[config.mk]
export PLATFORM = ihp-sg13g2
export DESIGN_NAME = serial_tx
export DESIGN_NICKNAME = d
export VERILOG_FILES = /design/src/rtl/serial_tx.sv
export SDC_FILE = /design/constraint.sdc
export NUM_CORES = 1
export LEC_CHECK = 0
export ABC_AREA = 0
export BUFFER_PORTS_ARGS = -buffer_cell sg13g2_buf_2
export CORE_AREA = 18 18 81 84
export CTS_BUF_LIST = sg13g2_buf_8 sg13g2_buf_16
export CTS_CLUSTER_SIZE = 6
export DETAILED_ROUTE_END_ITERATION = 10
export DIE_AREA = 0 0 99 102
export PLACE_DENSITY = 0.77
export SLEW_MARGIN = 20
export SYNTH_ARGS = -nofsm -noshare
export SYNTH_HDL_FRONTEND = slang
export SYNTH_SLANG_ARGS = --single-unit
[constraint.sdc]
create_clock -name i_clk -period 1.3 [get_ports i_clk]
set_clock_uncertainty 0.1 [all_clocks]
set_input_delay 0.13 -clock i_clk [delete_from_list [all_inputs] [get_ports i_clk]]
set_output_delay 0.13 -clock i_clk [all_outputs]
set_load 0.005 [all_outputs]
[src/rtl/serial_tx.sv]
// serial_tx: frame-based serial transmitter (start bit, DATA_W data bits
// LSB first, stop bit), each bit held CLKS_PER_BIT clock cycles.
//
// Ports:
//   i_clk     clock, all state updates on its rising edge
//   i_rst     synchronous active-high reset, priority over everything
//   i_enable  block enable; 0 aborts any frame and holds the block idle
//   i_valid   request to transmit i_data
//   i_data    word to send, sampled only on acceptance
//   o_ready   block can accept a word this cycle (combinational)
//   o_tx      registered serial line, idles high
//   o_busy    frame in progress
//   o_done    one-cycle pulse in the first idle cycle after a frame
module serial_tx #(
  parameter int CLKS_PER_BIT = 4,
  parameter int DATA_W       = 8
) (
  input  logic              i_clk,
  input  logic              i_rst,
  input  logic              i_enable,
  input  logic              i_valid,
  input  logic [DATA_W-1:0] i_data,
  output logic              o_ready,
  output logic              o_tx,
  output logic              o_busy,
  output logic              o_done
);

  localparam int CW = (CLKS_PER_BIT > 1) ? $clog2(CLKS_PER_BIT) : 1;
  localparam int IW = $clog2(DATA_W);
  localparam logic [CW-1:0] CNT_LAST = CW'(CLKS_PER_BIT - 1);
  localparam logic [IW-1:0] IDX_LAST = IW'(DATA_W - 1);

  typedef enum logic [1:0] {IDLE, START, DATA, STOP} state_t;

  state_t            state, state_nxt;
  logic [CW-1:0]     cnt, cnt_nxt;
  logic [IW-1:0]     idx, idx_nxt;
  logic [DATA_W-1:0] sh, sh_nxt;
  logic              tx_nxt, busy_nxt, done_nxt;
  logic              bit_end;

  assign o_ready = (state == IDLE) && i_enable && !i_rst;
  assign bit_end = (cnt == CNT_LAST);

  always_ff @(posedge i_clk) begin
    if (i_rst) begin
      state  <= IDLE;
      cnt    <= '0;
      idx    <= '0;
      sh     <= '0;
      o_tx   <= 1'b1;
      o_busy <= 1'b0;
      o_done <= 1'b0;
    end else begin
      state  <= state_nxt;
      cnt    <= cnt_nxt;
      idx    <= idx_nxt;
      sh     <= sh_nxt;
      o_tx   <= tx_nxt;
      o_busy <= busy_nxt;
      o_done <= done_nxt;
    end
  end

  always_comb begin
    state_nxt = state;
    cnt_nxt   = cnt;
    idx_nxt   = idx;
    sh_nxt    = sh;
    tx_nxt    = o_tx;
    busy_nxt  = o_busy;
    done_nxt  = 1'b0;
    if (!i_enable) begin
      // Abort: back to idle line, no done pulse for the dropped frame.
      state_nxt = IDLE;
      cnt_nxt   = '0;
      idx_nxt   = '0;
      tx_nxt    = 1'b1;
      busy_nxt  = 1'b0;
    end else begin
      unique case (state)
        IDLE: begin
          tx_nxt = 1'b1;
          if (i_valid) begin
            state_nxt = START;
            sh_nxt    = i_data;
            cnt_nxt   = '0;
            idx_nxt   = '0;
            tx_nxt    = 1'b0;
            busy_nxt  = 1'b1;
          end
        end
        START: begin
          if (bit_end) begin
            state_nxt = DATA;
            cnt_nxt   = '0;
            tx_nxt    = sh[0];
          end else begin
            cnt_nxt = cnt + CW'(1);
          end
        end
        DATA: begin
          if (bit_end) begin
            cnt_nxt = '0;
            if (idx == IDX_LAST) begin
              state_nxt = STOP;
              idx_nxt   = '0;
              tx_nxt    = 1'b1;
            end else begin
              // Present the next bit while shifting it into position 0.
              idx_nxt = idx + IW'(1);
              sh_nxt  = sh >> 1;
              tx_nxt  = sh[1];
            end
          end else begin
            cnt_nxt = cnt + CW'(1);
          end
        end
        STOP: begin
          if (bit_end) begin
            state_nxt = IDLE;
            cnt_nxt   = '0;
            tx_nxt    = 1'b1;
            busy_nxt  = 1'b0;
            done_nxt  = 1'b1;
          end else begin
            cnt_nxt = cnt + CW'(1);
          end
        end
        default: begin
          state_nxt = IDLE;
          cnt_nxt   = '0;
          idx_nxt   = '0;
          tx_nxt    = 1'b1;
          busy_nxt  = 1'b0;
        end
      endcase
    end
  end

endmodule

==> results of run 1 <==
==> path summary, 6_finish.rpt <==
| path | from | to | slack, ns |
|---|---|---|---|
| max | state[1] | sh[2] | 0.17 |
| min reg2reg | sh[4] | sh[4] | 0.21 |
| max reg2reg | state[1] | sh[2] | 0.17 |
| min | i_rst | o_tx | 0.12 |
==> cell usage after synthesis, types with 3 or more instances <==
| master | number | area share [%] |
|---|---|---|
| nand3_1 | 4 | 2.0 |
| nor3_1 | 4 | 2.0 |
| o21ai_1 | 5 | 2.5 |
| inv_1 | 10 | 3.0 |
| a221oi_1 | 8 | 6.4 |
| and3_1 | 3 | 2.1 |
| dfrbpq_1 | 18 | 49 |
| nor2_1 | 17 | 6.8 |
| nor2b_1 | 3 | 1.5 |
| mux2_1 | 9 | 9.0 |
| a22oi_1 | 3 | 1.8 |
| a21oi_1 | 3 | 1.5 |
| nand2b_1 | 4 | 2.0 |
==> power breakdown <==
part | internal (mW) | switching [mW]
Combinational | 0.0341 | 0.0417
Clock | 0.287 | 0.147
Sequential | 0.772 | 0.00859
Total | 1.09 | 0.197
==> cells by family (layout without fill, tap and decap cells) <==
| group | after synthesis | after routing | synth area share, % |
|---|---|---|---|
| XOR/XNOR | 1 | 1 | 0.804 |
| AND/OR/NAND/NOR | 43 | 43 | 20.8 |
| other | 1 | 18 | 0.402 |
| flip-flops | 18 | 18 | 48.8 |
| AO/OA/AOI/OAI | 20 | 20 | 13.0 |
| multiplexers | 9 | 9 | 9.05 |
| buffers and inverters | 14 | 38 | 7.14 |
==> area by class of cell <==
| class | count | area share, % |
|---|---|---|
| Clock buffer | 5 | 5.45 |
| Timing Repair Buffer | 21 | 8.38 |
| Clock inverter | 2 | 0.503 |
| Inverter | 10 | 2.51 |
| Multi-Input combinational cell | 73 | 36.4 |
| Tie cell | 18 | 6.04 |
| Sequential cell | 18 | 40.7 |
==> per-stage QoR <==
| step | hold slack [ns] | util [%] | instances | worst slack (ns) | power, mW |
|---|---|---|---|---|---|
| after floorplan | 0.182 | - | 123 | 0.161 | 0.833 |
| after global placement | 0.195 | 50.8 | 140 | 0.224 | 0.859 |
| after detailed placement | 0.207 | 50.8 | 140 | 0.191 | 0.861 |
| after CTS | 0.110 | 54.0 | 147 | 0.180 | 1.30 |
| after global routing | 0.128 | 54.0 | 147 | 0.0775 | 1.34 |
| final | 0.119 | 54.0 | 147 | 0.165 | 1.29 |
==> layer usage <==
layer | vias up | track usage (%) | part of all wire [%]
Metal1 | 450 | - | -
Metal2 | 386 | 13.1 | 58
Metal3 | 8 | 6.95 | 41
Metal4 | 0 | 0.0470 | 1.2
Metal5 | - | 0 | 0
==> registers in the layout, summed over array words and instances (netlist names) <==
register	count
o_busy	1
sh	8
o_done	1
o_tx	1
cnt	2
idx	3
state	2
==> worst max-delay path, stage by stage, from the launching register on <==
cell	delay, ns
dfrbpq_1	0.24
buf_1	0.17
buf_2	0.17
mux2_1	0.19
nor2_1	0.07
a221oi_1	0.07
==> impl_metrics.tcl, run 1 <==
set metrics [dict create \
    drive_gt1_share_pct 15.0 \
    grt_overflow 0 \
    avgViaCountPerCell 5.74 \
    max_cap_viol_count 0 \
    drv_fanout 0 \
    clock_path_buffers 2 \
    wl_metal2_um 1800 \
    leakagePower_nw 125 \
    synth_cell_type_count 24 \
    initial_core_util_pct 45.0 \
    ant_nets 0 \
    die_h_um 102 \
    io_pins 16 \
    cts_made_buffers 5 \
    grt_util_all_layers_pct 4.86 \
    metal4WireLength_um 36 \
    cts_tree "built" \
    synthFlopType "dfrbpq_1" \
    final.min_clock_period_ns 1.13 \
    yosysSeqAreaShare_pct 48.8 \
    root_buffer "buf_8" \
    arrival_ns 1.04 \
    dp_hpwl_um 2440 \
    gp_congestion 0.450 \
    dr_total_vias 844 \
    multiInputGateArea_um2 787 \
    critPathLaunchType "flip-flop" \
    antenna_found_initial 0 \
    final_nets 159 \
    drc 0 \
    path_clk_slew_ns 0.02 \
    wl_per_cell_um 21.2 \
    cts.sinks 18 \
    hold_depth 3 \
    hold_class "input port to flip-flop" \
    detail_route.wirelength_um 3120 \
    setup_viol 0 \
    area_growth_pct 19.9 \
    tightestPinTransition_ns 0.205 \
    n_antenna_cell 0 \
    syn_avg_cell_area_um2 17.0 \
    cts_resized 0 \
    end_kind "flip-flop" \
    crit_type "flip-flop to flip-flop" \
    syn_area_um2 1810 \
    rows 17 \
    crit_fanout 7 \
    place_area_um2 2040 \
    nWellTaps 0 \
    synth.ff_latch_count 18 \
    synth_cells 106 \
    dr.first_iter.drc_count 140 \
    max_freq_mhz 881 \
    postCtsSetupBuffers 0 \
    post-route-period-util_pct 87.3 \
    status "finished clean" \
    grt_pass1_wl_um 5260 \
    dieArea_um2 10100 \
    clk_latency_ns 0.14 \
    seqCellArea_um2 882 \
    tns_ns 0 \
    die_width_um 99 \
    htreeDepth 2 \
    p_per_area_nw_per_um2 596 \
    n_fill_cell 228 \
    port_buffers 15 \
    critPathRequiredTime_ns 1.21 \
    design_area_um2 2160 \
    ff2ff_path_depth 5 \
    wl_metal3_um 1280 \
    mostFrequentLayoutCells "18 x dfrbpq_1, 18 x tiehi, 17 x nor2_1, 16 x buf_2, 12 x inv_1" \
    relSlewSlack_pct 91.8 \
    ys_warn_count 1 \
    hold_buffers 0 \
    grt_max_degree 9 \
    coreArea_um2 4010 \
    vdd_drop_max_mv 2.28 \
    grt_pass1_vias 907 \
    drt-pass1-iter-count 4 \
    drv_slew 0 \
    rsz0062_at_grt "no" \
    finalHoldViolCount 0 \
]
Note: power is estimated with default switching activity, not from simulation.
==> run 2: changes to the inputs <==
==> constraint.sdc (replaced) <==
create_clock -name i_clk -period 1.2 [get_ports i_clk]
set_clock_uncertainty 0.1 [all_clocks]
set_input_delay 0.12 -clock i_clk [delete_from_list [all_inputs] [get_ports i_clk]]
set_output_delay 0.12 -clock i_clk [all_outputs]
set_load 0.005 [all_outputs]
==> impl_metrics.tcl, run 2 (same netlist as run 1, synthesis figures left out) <==
set metrics [dict create \
    status "finished clean" \
    avgViaCountPerCell 5.61 \
    post-route-period-util_pct 90.6 \
    coreArea_um2 4010 \
    grt_max_degree 9 \
    largestRegisters "sh (8), idx (3)" \
    relSlewSlack_pct 90.3 \
    cts_made_buffers 5 \
    mostFrequentLayoutCells "18 x dfrbpq_1, 18 x tiehi, 17 x nor2_1, 17 x buf_2, 12 x inv_1" \
    critPathLaunchType "flip-flop" \
    port_buffers 15 \
    critical-path-max-stage-delay_ns 0.22 \
    htreeDepth 2 \
    gp_congestion 0.457 \
    seqCellArea_um2 882 \
    drt-pass1-iter-count 4 \
    crit_start "state[1]" \
    leakagePower_nw 120 \
    clk_latency_ns 0.14 \
    grt_pass1_vias 909 \
    area_growth_pct 20.4 \
    worstHoldStart "i_data[7]" \
    vdd_drop_max_mv 3.54 \
    drv_fanout 0 \
    finalHoldViolCount 0 \
    postCtsSetupBuffers 0 \
    dp_hpwl_um 2470 \
    cts_tree "built" \
    wl_per_cell_um 21.3 \
    crit_top_cell "buf_2" \
    dieArea_um2 10100 \
    setup_viol 0 \
    n_antenna_cell 0 \
    power_mw 1.40 \
    final_nets 160 \
    wl_metal2_um 1830 \
    clock_path_buffers 2 \
    detail_route.wirelength_um 3160 \
    path_clk_slew_ns 0.03 \
    tightestPinTransition_ns 0.243 \
    root_buffer "buf_8" \
    drive_gt1_share_pct 15.5 \
    drc 0 \
    ant_nets 0 \
    antenna_found_initial 0 \
    largest_reg_flops 8 \
    io_pins 16 \
    initial_core_util_pct 45.0 \
    slowest_stage "dfrbpq_1" \
    p_per_area_nw_per_um2 646 \
    cts.sinks 18 \
    rows 17 \
    dr.first_iter.drc_count 76 \
    die_width_um 99 \
    critPathRequiredTime_ns 1.11 \
    end_kind "flip-flop" \
    drv_slew 0 \
    hold_buffers 0 \
    rsz0062_at_grt "no" \
    die_h_um 102 \
    cp_cell_sequence "buf_2, buf_2, mux2_1, nor2_1, a221oi_1" \
    max_freq_mhz 919 \
    top_register "sh" \
    wl_metal3_um 1310 \
    grt_pass1_wl_um 5450 \
    r2r_start "state[1]" \
    crit_fanout 8 \
    final.min_clock_period_ns 1.09 \
    grt_overflow 0 \
    crit_type "flip-flop to flip-flop" \
    hold_class "input port to flip-flop" \
    grt_util_all_layers_pct 4.95 \
    dr_total_vias 831 \
    cts_resized 0 \
    multiInputGateArea_um2 787 \
    n_fill_cell 245 \
    nWellTaps 0 \
    arrival_ns 0.99 \
    tns_ns 0 \
    max_cap_viol_count 0 \
    metal4WireLength_um 20 \
]
==> run 2: per-stage QoR <==
stage	hold WS (ns)	instance area [µm²]	util (%)	setup WS, ns	std cells
global route	0.112	2170	54.2	0.0268	148
floorplan	0.175	1930	-	0.0611	123
finish	0.117	2170	54.2	0.112	148
global placement	0.194	2040	51.0	0.157	141
detailed placement	0.202	2040	51.0	0.116	141
CTS	0.114	2170	54.2	0.108	148
==> run 2: critical path: cells and delay by family (launching register included) <==
kind / cells / cell delay [ns]
buffers and inverters: 2 / 0.31
flip-flops: 1 / 0.22
AND/OR/NAND/NOR: 1 / 0.06
multiplexers: 1 / 0.19
AO/OA/AOI/OAI: 1 / 0.07
==> run 2: final cells by class <==
type	count	area share, %
repair buffers	22	8.76
tie cells	18	6.01
multi-input cells	73	36.2
inverters	10	2.50
clock inverters	2	0.501
flip-flops and latches	18	40.6
clock buffers	5	5.43
==> run 2: routing by layer <==
layer / share of wire [%] / vias up / global-route usage (%)
Metal4: 0.63 / 0 / 0
Metal3: 41 / 10 / 7.58
Metal2: 58 / 368 / 12.7
Metal5: 0 / - / 0
Metal1: - / 453 / -
==> run 2: final timing paths <==
path / end / slack (ns) / cells past startpoint
worst max-delay path: sh[2] / 0.11 / 5
worst min-delay path: sh[7] / 0.12 / 3
worst max register to register: sh[2] / 0.11 / 5
worst min register to register: sh[4] / 0.21 / 2
==> run 2: where the power goes <==
group | internal [mW] | switching (mW)
Sequential | 0.837 | 0.00885
Clock | 0.311 | 0.165
Combinational | 0.0372 | 0.0455
Total | 1.19 | 0.219
==> run 3: changes to the inputs <==
--- a/config.mk
+++ b/config.mk
@@ -8,7 +8,7 @@
 export ABC_AREA = 0
 export BUFFER_PORTS_ARGS = -buffer_cell sg13g2_buf_2
 export CORE_AREA = 18 18 81 84
-export CTS_BUF_LIST = sg13g2_buf_8 sg13g2_buf_16
+export CTS_BUF_LIST = sg13g2_buf_4
 export CTS_CLUSTER_SIZE = 6
 export DETAILED_ROUTE_END_ITERATION = 10
 export DIE_AREA = 0 0 99 102
==> impl_metrics.tcl, run 3 (same netlist as run 1, synthesis figures left out) <==
set metrics [dict create \
    tightestPinTransition_ns 0.242 \
    nWellTaps 0 \
    critPathCapture "sh[2]" \
    largestRegisters "sh (8), idx (3)" \
    critPathRequiredTime_ns 1.16 \
    r2r_end "sh[2]" \
    dieArea_um2 10100 \
    power_frac_comb_pct 6.8 \
    drive_gt1_share_pct 16.2 \
    dr.first_iter.drc_count 77 \
    p_sw_share_pct 15.9 \
    dr_total_vias 826 \
    ff2ff_path_depth 5 \
    rsz0062_at_grt "no" \
    worst_slack_ns 0.106 \
    ant_nets 0 \
    path_clk_slew_ns 0.04 \
    grt_util_all_layers_pct 4.91 \
    status "finished clean" \
    n_antenna_cell 0 \
    final.min_clock_period_ns 1.09 \
    final_nets 160 \
    clk_latency_ns 0.19 \
    die_h_um 102 \
    coreArea_um2 4010 \
    rows 17 \
    utilization_pct 53.2 \
    antenna_found_initial 0 \
    crit_start "state[1]" \
    rrSetupSlack_ns 0.11 \
    grt_max_degree 9 \
    grt_pass1_vias 910 \
    area_growth_pct 18.1 \
    tns_ns 0 \
    drc 0 \
    grt_pass1_wl_um 5420 \
    postCtsSetupBuffers 0 \
    drv_slew 0 \
    port_buffers 15 \
    p_per_area_nw_per_um2 574 \
    finalHoldViolCount 0 \
    power_mw 1.22 \
    initial_core_util_pct 45.0 \
    cts_made_buffers 5 \
    leakagePower_nw 120 \
    hold_buffers 0 \
    dp_hpwl_um 2470 \
    io_pins 16 \
    detail_route.wirelength_um 3150 \
    max_cap_viol_count 0 \
    avgViaCountPerCell 5.58 \
    top_register "sh" \
    critPathLaunchType "flip-flop" \
    relSlewSlack_pct 90.4 \
    vdd_drop_max_mv 3.33 \
    cts_tree "built" \
    clock_power_share_pct 24.4 \
    arrival_ns 1.05 \
    cp.buffers_inverters 2 \
    cp_cell_sequence "buf_2, buf_2, mux2_1, nor2_1, a221oi_1" \
    grt_overflow 0 \
    crit_fanout 8 \
    mostFrequentLayoutCells "18 x dfrbpq_1, 18 x tiehi, 17 x buf_2, 16 x nor2_1, 12 x inv_1" \
    crit_family "buffers and inverters" \
    p_switching_mw 0.194 \
    drt-pass1-iter-count 4 \
    hold_class "input port to flip-flop" \
    cp_num_cells 5 \
    max_freq_mhz 914 \
    gp_congestion 0.457 \
    slowest_stage "dfrbpq_1" \
    largest_reg_flops 8 \
    post-route-period-util_pct 91.2 \
    drv_fanout 0 \
    r2r_start "state[1]" \
    cts.sinks 18 \
    die_width_um 99 \
    crit_top_cell "buf_2" \
    wl_per_cell_um 21.3 \
    cts_resized 0 \
    crit_type "flip-flop to flip-flop" \
    critical-path-max-stage-delay_ns 0.22 \
    root_buffer "buf_4" \
    setup_viol 0 \
    n_fill_cell 253 \
    clock_path_buffers 2 \
    dp_slack_ns 0.116 \
    power_frac_seq_pct 68.9 \
    p_int_mw 1.03 \
    htreeDepth 2 \
    end_kind "flip-flop" \
]
## run 3: changes by cell type in the layout (fill, tap and decap cells not counted)
cell	change
buf_4	+5
buf_8	-5
nor2_1	-1
nor2_2	+1
## run 3: per-stage QoR
step,std cells,hold slack [ns],cell area (µm²)
2_1_floorplan,123,0.175,1930
4_1_cts,148,0.0634,2130
6_report,148,0.0669,2130
5_1_grt,148,0.0543,2130
3_5_place_dp,141,0.202,2040
3_3_place_gp,141,0.194,2040
## run 3: metal layers
layer   routed length, µm  vias up  part of all wire (%)  GRT usage (%)
Metal5                  0        -                     0              0
Metal4                 30        0                  0.95              0
Metal3               1360       16                    43           7.58
Metal2               1760      360                    56           12.6
Metal1                  -      450                     -              -
## run 3: worst register-to-register path: cells and delay by family, from the launching register on
kind	cells	stage delay, ns
DFF	1	0.22
muxes	1	0.19
buffers and inverters	2	0.31
and+or+nand+nor	1	0.06
AOI/OAI and AO/OA	1	0.08
## run 3: power by group through the flow
stage                     clock network [mW]  logic, mW  registers (mW)
final                                  0.298     0.0828           0.843
after CTS                              0.310     0.0824           0.843
after detailed placement                   0     0.0818           0.852
after global routing                   0.336     0.0950           0.844
after floorplan                            0     0.0530           0.849
after global placement                     0     0.0788           0.851
## run 3: how the worst min path moves through the flow
| stage | startpoint | end | cells past startpoint | slack, ns |
|---|---|---|---|---|
| after floorplan | o_done | o_done | 0 | 0.18 |
| after global placement | sh[3] | sh[3] | 2 | 0.19 |
| after detailed placement | sh[0] | sh[0] | 2 | 0.20 |
| after CTS | i_data[7] | sh[7] | 3 | 0.06 |
| after global routing | i_data[7] | sh[7] | 3 | 0.05 |
| final | i_data[7] | sh[7] | 3 | 0.07 |
## run 3: final cells by class
cell class | count | area, µm² | share of cell area, %
Tie cell | 18 | 131 | 6.13
Multi-Input combinational cell | 73 | 791 | 37.1
Inverter | 10 | 54.4 | 2.55
Clock inverter | 2 | 10.9 | 0.511
Timing Repair Buffer | 22 | 191 | 8.94
Clock buffer | 5 | 72.6 | 3.40
Sequential cell | 18 | 882 | 41.4
